`src/rtl/bsdec_pkg.sv`:
```
// Shared state encoding and default sizing for the stochastic bitstream decoder.
package bsdec_pkg;

  typedef enum logic [1:0] {
    IDLE  = 2'd0,
    COUNT = 2'd1,
    DONE  = 2'd2
  } bsdec_state_e;

  localparam int BSDEC_WINDOW_LOG2 = 16;
  localparam int BSDEC_OUT_WIDTH   = 8;

endpackage

```
`src/rtl/bitstream_decoder.sv`:
```
// Counts ones of a unipolar stochastic bitstream over a 2^WINDOW_LOG2 window and reports a scaled result.
// Build option BSDEC_CONTINUOUS_EN: back-to-back windows with a sticky overrun flag.
module bitstream_decoder
  import bsdec_pkg::*;
#(
  parameter int WINDOW_LOG2 = BSDEC_WINDOW_LOG2,
  parameter int OUT_WIDTH   = BSDEC_OUT_WIDTH
) (
  input  logic                 clk,
  input  logic                 rst,
  input  logic                 start,
  input  logic                 x,
  output logic [OUT_WIDTH-1:0] y,
  output logic                 valid,
  input  logic                 ready,
  output logic                 busy,
  output logic                 overrun
);

  localparam logic [1:0] S_IDLE  = IDLE;
  localparam logic [1:0] S_COUNT = COUNT;
  localparam logic [1:0] S_DONE  = DONE;

  // Largest value y can hold, widened to the ones-counter width for comparison.
  localparam logic [WINDOW_LOG2:0] SAT_LIMIT =
    {{(WINDOW_LOG2 + 1 - OUT_WIDTH){1'b0}}, {OUT_WIDTH{1'b1}}};

  logic [1:0]             state_r;
  logic [WINDOW_LOG2-1:0] sample_cnt_r;
  logic [WINDOW_LOG2:0]   ones_cnt_r;
  logic [OUT_WIDTH-1:0]   y_r;
  logic                   valid_r;
  logic                   busy_r;

  logic [WINDOW_LOG2:0]   ones_next_s;
  logic [WINDOW_LOG2:0]   shifted_s;
  logic [OUT_WIDTH-1:0]   y_scaled_s;
  logic                   window_end_s;

  // Next ones count including this cycle's sample, and the saturated scaled result.
  always_comb begin
    ones_next_s  = ones_cnt_r + {{WINDOW_LOG2{1'b0}}, x};
    window_end_s = (sample_cnt_r == {WINDOW_LOG2{1'b1}});
    shifted_s    = ones_next_s >> (WINDOW_LOG2 - OUT_WIDTH);
    if (shifted_s > SAT_LIMIT) begin
      y_scaled_s = {OUT_WIDTH{1'b1}};
    end else begin
      y_scaled_s = shifted_s[OUT_WIDTH-1:0];
    end
  end

`ifdef BSDEC_CONTINUOUS_EN
  logic overrun_r;
`endif

  // Window FSM, counters and result registers.
  always_ff @(posedge clk) begin
    if (rst) begin
      state_r      <= S_IDLE;
      sample_cnt_r <= '0;
      ones_cnt_r   <= '0;
      y_r          <= '0;
      valid_r      <= 1'b0;
      busy_r       <= 1'b0;
`ifdef BSDEC_CONTINUOUS_EN
      overrun_r    <= 1'b0;
`endif
    end else begin
      case (state_r)
        S_IDLE: begin
          if (start) begin
            state_r      <= S_COUNT;
            sample_cnt_r <= '0;
            ones_cnt_r   <= '0;
            busy_r       <= 1'b1;
          end
        end
        S_COUNT: begin
          // The sample counter wraps to zero at window end, which also primes the next window.
          sample_cnt_r <= sample_cnt_r + WINDOW_LOG2'(1);
          ones_cnt_r   <= ones_next_s;
          if (window_end_s) begin
            ones_cnt_r <= '0;
            y_r        <= y_scaled_s;
            valid_r    <= 1'b1;
`ifdef BSDEC_CONTINUOUS_EN
            if (valid_r && !ready) begin
              overrun_r <= 1'b1;
            end
`else
            state_r    <= S_DONE;
            busy_r     <= 1'b0;
`endif
          end
`ifdef BSDEC_CONTINUOUS_EN
          else if (valid_r && ready) begin
            valid_r <= 1'b0;
          end
`endif
        end
        S_DONE: begin
          if (valid_r && ready) begin
            valid_r <= 1'b0;
            state_r <= S_IDLE;
          end
        end
        default: begin
          state_r <= S_IDLE;
          valid_r <= 1'b0;
          busy_r  <= 1'b0;
        end
      endcase
    end
  end

  assign y     = y_r;
  assign valid = valid_r;
  assign busy  = busy_r;
`ifdef BSDEC_CONTINUOUS_EN
  assign overrun = overrun_r;
`else
  assign overrun = 1'b0;
`endif

endmodule

```
`config.mk`:
```
export PLATFORM = ihp-sg13g2
export DESIGN_NAME = bitstream_decoder
export DESIGN_NICKNAME = d
export VERILOG_FILES = /design/src/rtl/bsdec_pkg.sv /design/src/rtl/bitstream_decoder.sv
export SDC_FILE = /design/constraint.sdc
export NUM_CORES = 1
export LEC_CHECK = 0
export BUFFER_PORTS_ARGS = -buffer_cell sg13g2_buf_1
export CORE_MARGIN = 17
export CORE_UTILIZATION = 31
export DETAILED_ROUTE_END_ITERATION = 8
export PLACE_DENSITY = 0.51
export REMOVE_ABC_BUFFERS = 1
export SYNTH_ARGS = -nofsm -noshare
export SYNTH_HDL_FRONTEND = slang
export SYNTH_SLANG_ARGS = --single-unit
```
`constraint.sdc`:
```
create_clock -name clk -period 1.4 [get_ports clk]
set_input_delay 0.07 -clock clk [delete_from_list [all_inputs] [get_ports clk]]
set_output_delay 0.07 -clock clk [all_outputs]
set_load 0.03 [all_outputs]
```
==> results of run 1 <==
[state kept, by name (all words and copies together) (netlist names)]
register and flops:
state_r 2, valid 1, sample_cnt_r 16, ones_cnt_r 17
y 8, busy 1
[worst max-delay path: stages, from the launching register on]
cell and delay, ns:
dfrbpq_1 0.22, nand4_1 0.18, buf_1 0.14, nor4_1 0.26
nand2_1 0.11, a221oi_1 0.19, a221oi_1 0.10
[synthesized netlist by cell type, types with 2 or more instances]
master,n
a21o_1,2
a21oi_1,25
a221oi_1,13
a22oi_1,7
and2_1,5
and3_1,2
and4_1,3
buf_1,17
dfrbpq_1,45
inv_1,21
nand2_1,14
nand2b_1,4
nand3_1,10
nand3b_1,4
nand4_1,15
nor2_1,32
nor2b_1,8
nor3_1,9
nor4_1,4
nor4_2,2
o21ai_1,21
or3_1,5
xnor2_1,8
xor2_1,6
[power groups by stage]
| stage | combinational [mW] | clock (mW) | sequential (mW) |
|---|---|---|---|
| final | 0.115 | 0.538 | 1.75 |
| after global routing | 0.131 | 0.625 | 1.75 |
| after CTS | 0.114 | 0.568 | 1.75 |
| after detailed placement | 0.114 | 0 | 1.77 |
| after global placement | 0.114 | 0 | 1.77 |
| after floorplan | 0.0588 | 0 | 1.78 |
[cells by family (layout without fill, tap and decap cells)]
| group | count (synthesis) | after routing | synth area share, % |
|---|---|---|---|
| other cells | 2 | 46 | 0.323 |
| simple gates | 119 | 119 | 24.8 |
| flops | 45 | 45 | 49.1 |
| xor+xnor | 14 | 14 | 4.53 |
| compound gates | 68 | 68 | 15.8 |
| buf+inv | 39 | 96 | 5.50 |
[layout make-up]
type	count	area, um2	area share, %
Multi-Input combinational cell	201	2040	38.1
Clock buffer	9	131	2.44
Tie cell	46	334	6.25
Sequential cell	45	2210	41.4
Inverter	21	114	2.14
Timing Repair Buffer	63	503	9.41
Clock inverter	3	16.3	0.306
[metrics by stage]
stage	util (%)	std cells
floorplan	-	313
global placement	36.3	368
detailed placement	36.3	368
CTS	37.4	380
global route	38.0	388
finish	38.0	388
[layer usage]
layer,global-route usage [%],up-vias,share of wire [%]
Metal5,0,-,0
Metal1,-,1201,-
Metal4,0,0,1.0
Metal3,8.32,22,47
Metal2,11.5,965,52
[timing repair]
item | CTS | global route
setup buffers | 0 | 8
setup endpoints to repair | 0 | 14
resized for setup | 0 | 7
[final timing paths]
kind | endpoint | slack (ns) | depth (start not counted)
worst max-delay path | y[6] | 0.08 | 6
worst min-delay path | valid | 0.08 | 3
worst max register to register | y[6] | 0.08 | 6
worst min register to register | sample_cnt_r[15] | 0.30 | 2
==> results.json, run 1 <==
{
  "fin_crit_sh_pct": 94.6,
  "period_needed_ns": 1.32,
  "leakagePower_nw": 554,
  "setup-violations-final": 0,
  "hold_buffers": 0,
  "antenna_found_initial": 0,
  "status": "finished, final reports clean",
  "design.core.area_um2": 14100,
  "cp.arrival_ns": 1.43,
  "powerDensity_nw_per_um2": 450,
  "avgRoutedWirePerCell_um": 20.4,
  "skew_ns": 0.00711,
  "postSynthAreaPerCell_um2": 15.6,
  "p_seq_share_pct": 72.9,
  "dp_slack_ns": 0.0426,
  "grt_pass1_wl_mm": 13.5,
  "yosysWarnings": 1,
  "hold_viol": 0,
  "cp-end-kind": "flip-flop",
  "swShare_pct": 15.8,
  "synth_area_um2": 4490,
  "tightest_slew_ns": 0.296,
  "grt_usage_pct": 4.87,
  "synth_area_leader_cell": "dfrbpq_1",
  "worstSetupPathType": "flip-flop to flip-flop",
  "place_area_um2": 5110,
  "die_h_um": 154,
  "clk_path_buf_depth": 2,
  "postLayoutSetupSlackWorst_ns": 0.0761,
  "via_per_inst": 5.64,
  "required_ns": 1.51,
  "power.switching_mw": 0.381,
  "drt_wl_total_mm": 7.92,
  "synthCells": 287,
  "h-tree-depth": 3,
  "vias": 2188,
  "io_pins": 16,
  "fanout_violations": 0,
  "crit_fanout": 4,
  "ys_ff_latch": 45,
  "gp_congestion": 0.455,
  "fin_hold_ws_ns": 0.0759,
  "clock_latency_ns": 0.24,
  "hpwl_mm": 5.97,
  "grt_start_max_net_pins": 9,
  "vdd_drop_max_uv": 6180,
  "clkSlewWorstSetupHoldPaths_ns": 0.05,
  "tapCellCount": 0,
  "initial_core_util_pct": 31.9,
  "wl_metal2_mm": 4.09,
  "power_mw": 2.40,
  "drc": 0,
  "rows": 31,
  "numCtsBuffers": 9,
  "die_area_um2": 23800,
  "p_int_mw": 2.02,
  "clkPwrFrac_pct": 22.4,
  "wl_metal3_mm": 3.75,
  "startpoint": "ones_cnt_r[11]",
  "n_fill_cell": 932,
  "layout_commonest_cell": "buf_1",
  "dr.pass1.iters": 4,
  "mostFrequentLayoutCells": "53 x buf_1, 45 x tiehi, 42 x dfrbpq_1, 32 x nor2_1, 25 x a21oi_1",
  "clkSinkCount": 45,
  "antenna_cells": 0,
  "final_area_um2": 5340,
  "area_delta_synth_final_pct": 19.0,
  "die-width_um": 154,
  "reg2reg_from": "ones_cnt_r[11]",
  "detail-route-antenna-nets": 0,
  "synth_top_area_share_pct": 49.1,
  "yosysSeqAreaShare_pct": 49.1,
  "synth_cell_types": 29,
  "cts_root_buffer": "buf_4",
  "final_nets": 392,
  "dr.first_iter.drc_count": 83,
  "wl_metal4_um": 79,
  "hp-start": "ready",
  "drive_above_1_share_pct": 6.70,
  "ys.flop_type": "dfrbpq_1",
  "hold_class": "input port to flip-flop",
  "overflow": 0,
  "port_buffers": 14,
  "cap_violations": 0,
  "fmax_mhz": 755,
  "slew_headroom_pct": 88.2,
  "worst_setup_path_start_kind": "flip-flop",
  "finalSetupTns_ns": 0,
  "combPwrFrac_pct": 4.8,
  "cts_tree": "built",
  "netlist_top_cells_area": "dfrbpq_1 49%, nor2_1 5.2%, a21oi_1 5.1%, o21ai_1 4.2%, a221oi_1 4.2%",
  "grt_pass1_vias": 2276,
  "slew_viol_final": 0
}
Note: power is estimated with default switching activity, not from simulation.
==> run 2: changes to the inputs <==
--- a/config.mk
+++ b/config.mk
@@ -10,7 +10,7 @@
 export CORE_UTILIZATION = 31
 export DETAILED_ROUTE_END_ITERATION = 8
 export PLACE_DENSITY = 0.51
-export REMOVE_ABC_BUFFERS = 1
+export SLEW_MARGIN = 20
 export SYNTH_ARGS = -nofsm -noshare
 export SYNTH_HDL_FRONTEND = slang
 export SYNTH_SLANG_ARGS = --single-unit
==> results.json, run 2 (synthesized netlist as in run 1, its figures left out) <==
{
  "fin_cells": 387,
  "hold_viol": 0,
  "worst_setup_path_start_kind": "flip-flop",
  "vias": 2210,
  "tapCellCount": 0,
  "hold_buffers": 0,
  "fanout_violations": 0,
  "largest_register_ffs": 17,
  "detail-route-antenna-nets": 0,
  "h-tree-depth": 3,
  "swShare_pct": 15.7,
  "area_delta_synth_final_pct": 19.0,
  "period_needed_ns": 1.32,
  "wl_metal4_um": 116,
  "hp-start": "rst",
  "hold_depth": 2,
  "antenna_found_initial": 0,
  "powerDensity_nw_per_um2": 449,
  "grt_usage_pct": 4.82,
  "power.switching_mw": 0.377,
  "grt_start_max_net_pins": 9,
  "design.core.area_um2": 14100,
  "mostFrequentLayoutCells": "51 x buf_1, 45 x dfrbpq_1, 45 x tiehi, 32 x nor2_1, 25 x a21oi_1",
  "wl_metal2_mm": 4.17,
  "crit_fanout": 7,
  "dp_slack_ns": 0.0361,
  "cp.arrival_ns": 1.43,
  "clkPwrFrac_pct": 22.3,
  "clock_latency_ns": 0.23,
  "leakagePower_nw": 547,
  "slew_headroom_pct": 88.6,
  "antenna_cells": 0,
  "slew_viol_final": 0,
  "layout_commonest_cell": "buf_1",
  "place_area_um2": 5110,
  "setup-violations-final": 0,
  "reg2reg_slack_ns": 0.08,
  "crit_path_frequent_cell": "a21oi_1",
  "fmax_mhz": 757,
  "via_per_inst": 5.71,
  "grt_pass1_wl_mm": 13.3,
  "dr.first_iter.drc_count": 131,
  "die_area_um2": 23800,
  "overflow": 0,
  "die_h_um": 154,
  "cpPeakStageDelay_ns": 0.22,
  "combPwrFrac_pct": 4.8,
  "numCtsBuffers": 9,
  "hold_class": "input port to flip-flop",
  "p_seq_share_pct": 73.0,
  "finalSetupTns_ns": 0,
  "postLayoutCoreUtil_pct": 38.0,
  "cts_tree": "built",
  "cp-end-kind": "flip-flop",
  "skew_ns": 0.00377,
  "routed.top_layer": "Metal4",
  "die-width_um": 154,
  "clkSinkCount": 45,
  "avgRoutedWirePerCell_um": 20.4,
  "clkSlewWorstSetupHoldPaths_ns": 0.04,
  "grt_pass1_vias": 2273,
  "top_register": "ones_cnt_r",
  "p_int_mw": 2.02,
  "required_ns": 1.51,
  "reg2reg_from": "ones_cnt_r[11]",
  "cap_violations": 0,
  "port_buffers": 14,
  "drc": 0,
  "vdd_drop_max_uv": 3060,
  "rows": 31,
  "io_pins": 16,
  "drt_wl_total_mm": 7.91,
  "dr.pass1.iters": 4,
  "reg2reg_depth": 7,
  "power_mw": 2.40,
  "n_fill_cell": 953,
  "cp_slowest_cell": "dfrbpq_1",
  "wl_metal3_mm": 3.63,
  "drive_above_1_share_pct": 6.72,
  "final_area_um2": 5340,
  "cts_root_buffer": "buf_4",
  "hold_end": "state_r[1]",
  "hpwl_mm": 5.91,
  "status": "finished, final reports clean",
  "initial_core_util_pct": 31.9,
  "final_nets": 391,
  "postLayoutSetupSlackWorst_ns": 0.0790,
  "worstPathCellList": "nand4_1, buf_1, nor4_2, buf_2, a21oi_1, or3_1, a21oi_1",
  "gp_congestion": 0.478,
  "r2r_end": "y[7]",
  "fin_hold_ws_ns": 0.0553,
  "worstSetupPathType": "flip-flop to flip-flop",
  "clk_path_buf_depth": 2,
  "tightest_slew_ns": 0.286,
  "fin_crit_sh_pct": 94.4,
  "dp.cells": 369
}
## run 2: changes by cell type in the layout (fill, tap and decap cells not counted), sizes merged
cell  delta
buf      -1
## run 2: routing by layer
layer | track usage [%] | vias up
Metal1 | - | 1200
Metal2 | 11.7 | 980
Metal3 | 8.02 | 30
Metal4 | 0 | 0
Metal5 | 0 | -
## run 2: area by class of cell
type | instances | area, um2 | share of cell area, %
Multi-Input combinational cell | 201 | 2060 | 38.5
Clock inverter | 3 | 16.3 | 0.306
Timing Repair Buffer | 62 | 486 | 9.10
Tie cell | 46 | 334 | 6.25
Clock buffer | 9 | 131 | 2.44
Inverter | 21 | 114 | 2.14
Sequential cell | 45 | 2200 | 41.3
## run 2: power by group through the flow
stage / logic [mW] / clock network, mW / registers, mW
floorplan: 0.0722 / 0 / 1.78
global placement: 0.113 / 0 / 1.77
detailed placement: 0.113 / 0 / 1.77
CTS: 0.113 / 0.561 / 1.75
global route: 0.131 / 0.609 / 1.75
finish: 0.114 / 0.534 / 1.75
## run 2: worst max path at each step
stage	startpoint	endpoint	slack [ns]	depth (start not counted)
3_5_place_dp	ones_cnt_r[10]	y[5]	0.04	6
6_report	ones_cnt_r[11]	y[7]	0.08	7
4_1_cts	ones_cnt_r[10]	y[5]	0.02	6
3_3_place_gp	ones_cnt_r[11]	y[5]	0.04	6
5_1_grt	ones_cnt_r[10]	y[4]	-0.002	6
2_1_floorplan	sample_cnt_r[0]	y[6]	0.12	7
## run 2: critical path, delay by kind of cell, from the launching register on
family	cells	cell delay, ns
flip-flops	1	0.22
buffers and inverters	2	0.29
AND/OR/NAND/NOR	3	0.55
AO/OA/AOI/OAI	2	0.14
## run 2: what timing repair did
| action | CTS | global route |
|---|---|---|
| setup buffers | 0 | 6 |
| setup endpoints to repair | 0 | 11 |
| gates resized for setup | 0 | 4 |
==> run 3: changes to the inputs <==
==> constraint.sdc (replaced) <==
create_clock -name clk -period 1.4 [get_ports clk]
set_input_delay 0.28 -clock clk [delete_from_list [all_inputs] [get_ports clk]]
set_output_delay 0.28 -clock clk [all_outputs]
set_load 0.03 [all_outputs]
==> results.json, run 3 (synthesized netlist as in run 1, its figures left out) <==
{
  "worst_setup_path_start_kind": "flip-flop",
  "cts_root_buffer": "buf_4",
  "clkSlewWorstSetupHoldPaths_ns": 0.05,
  "clkSinkCount": 45,
  "worstSetupPathType": "flip-flop to flip-flop",
  "hold_buffers": 0,
  "cpPeakStageDelay_ns": 0.32,
  "drc": 0,
  "grt_start_max_net_pins": 9,
  "leakagePower_nw": 558,
  "postLayoutSetupSlackWorst_ns": 0.132,
  "tightest_slew_ns": 0.320,
  "status": "finished, final reports clean",
  "initial_core_util_pct": 31.9,
  "grt_pass1_vias": 2291,
  "avgRoutedWirePerCell_um": 20.7,
  "dp_slack_ns": -0.00402,
  "worst-path-buf-inv": 2,
  "design.core.area_um2": 14100,
  "cap_violations": 0,
  "antenna_found_initial": 0,
  "largest_register_ffs": 17,
  "period_needed_ns": 1.27,
  "via_per_inst": 5.70,
  "die_h_um": 154,
  "hold_viol": 0,
  "rsz0062_at_grt": "true",
  "cp.arrival_ns": 1.38,
  "clock_latency_ns": 0.24,
  "clk_path_buf_depth": 2,
  "fin_hold_ws_ns": 0.271,
  "dp.cells": 371,
  "powerDensity_nw_per_um2": 450,
  "numCtsBuffers": 9,
  "dr.pass1.iters": 4,
  "drt_wl_total_mm": 7.99,
  "worstPathCellList": "nand3_1, buf_1, nor4_1, buf_1, o21ai_1, nand2_1, a21oi_1",
  "vdd_drop_max_uv": 4640,
  "crit_fanout": 7,
  "io_pins": 16,
  "rows": 31,
  "overflow": 0,
  "cp-end-kind": "flip-flop",
  "h-tree-depth": 3,
  "required_ns": 1.51,
  "antenna_cells": 0,
  "detail-route-antenna-nets": 0,
  "area_delta_synth_final_pct": 18.7,
  "hpwl_mm": 5.95,
  "n_fill_cell": 922,
  "hold_class": "input port to flip-flop",
  "mostFrequentLayoutCells": "48 x buf_1, 45 x dfrbpq_1, 45 x tiehi, 32 x nor2_1, 25 x a21oi_1",
  "vias": 2193,
  "tapCellCount": 0,
  "setup-violations-final": 0,
  "layout_commonest_cell": "buf_1",
  "fin_crit_sh_pct": 90.6,
  "cts_tree": "built",
  "gp_congestion": 0.471,
  "finalSetupTns_ns": 0,
  "top_register": "ones_cnt_r",
  "skew_ns": 0.00577,
  "slew_viol_final": 0,
  "port_buffers": 14,
  "grt_pass1_wl_mm": 13.3,
  "cp_top_family": "simple AND/OR/NAND/NOR gates",
  "die-width_um": 154,
  "fanout_violations": 0,
  "final_nets": 389,
  "fin_cells": 385,
  "die_area_um2": 23800,
  "power_mw": 2.40,
  "crit_path_frequent_cell": "buf_1",
  "grt_usage_pct": 4.86,
  "cp_slowest_cell": "nor4_1",
  "fmax_mhz": 789,
  "drive_above_1_share_pct": 6.49,
  "slew_headroom_pct": 87.2,
  "dr.first_iter.drc_count": 88
}
==> run 3: cell count changes in the layout (fill, tap and decap cells not counted) <==
cell	delta
buf_1	-3
buf_8	+2
nor4_1	+2
nor4_2	-2
buf_4	-1
==> run 3: where the power goes <==
group,switching [mW],internal [mW]
sequential,0.00439,1.74
combinational,0.0817,0.0349
clock,0.292,0.243
total,0.378,2.02
==> run 3: worst paths after layout <==
path                                       start               end  slack (ns)  cells after the start
worst max-delay path             sample_cnt_r[1]  sample_cnt_r[11]        0.13                      7
worst min-delay path                         rst        state_r[1]        0.27                      2
worst max register to register   sample_cnt_r[1]  sample_cnt_r[11]        0.13                      7
worst min register to register  sample_cnt_r[15]  sample_cnt_r[15]        0.29                      2
==> run 3: area by class of cell <==
| cell class | instances | area [um2] | area share [%] |
|---|---|---|---|
| sequential | 45 | 2200 | 41.3 |
| timing repair buffer | 60 | 497 | 9.32 |
| clock buffer | 9 | 131 | 2.45 |
| clock inverter | 3 | 16.3 | 0.306 |
| tie | 46 | 334 | 6.26 |
| multi-input combinational | 201 | 2040 | 38.2 |
| inverter | 21 | 114 | 2.14 |
==> run 3: layer usage <==
| layer | up-vias | GRT usage [%] | routed length, um | share of wire, % |
|---|---|---|---|---|
| Metal1 | 1200 | - | - | - |
| Metal2 | 969 | 11.6 | 4110 | 51 |
| Metal3 | 24 | 8.20 | 3780 | 47 |
| Metal4 | 0 | 0 | 94 | 1.2 |
| Metal5 | - | 0 | 0 | 0 |
==> run 3: metrics by stage <==
stage	utilization (%)	area [um2]
after floorplan	-	4810
after global placement	36.5	5130
after detailed placement	36.5	5130
after CTS	37.5	5280
after global routing	37.9	5330
final	37.9	5330
==> run 3: repair_timing <==
item / in CTS / in global routing
setup endpoints to repair: 0 / 11
gates resized for setup: 0 / 4
setup buffers: 0 / 2
hold endpoints to repair: 0 / 0
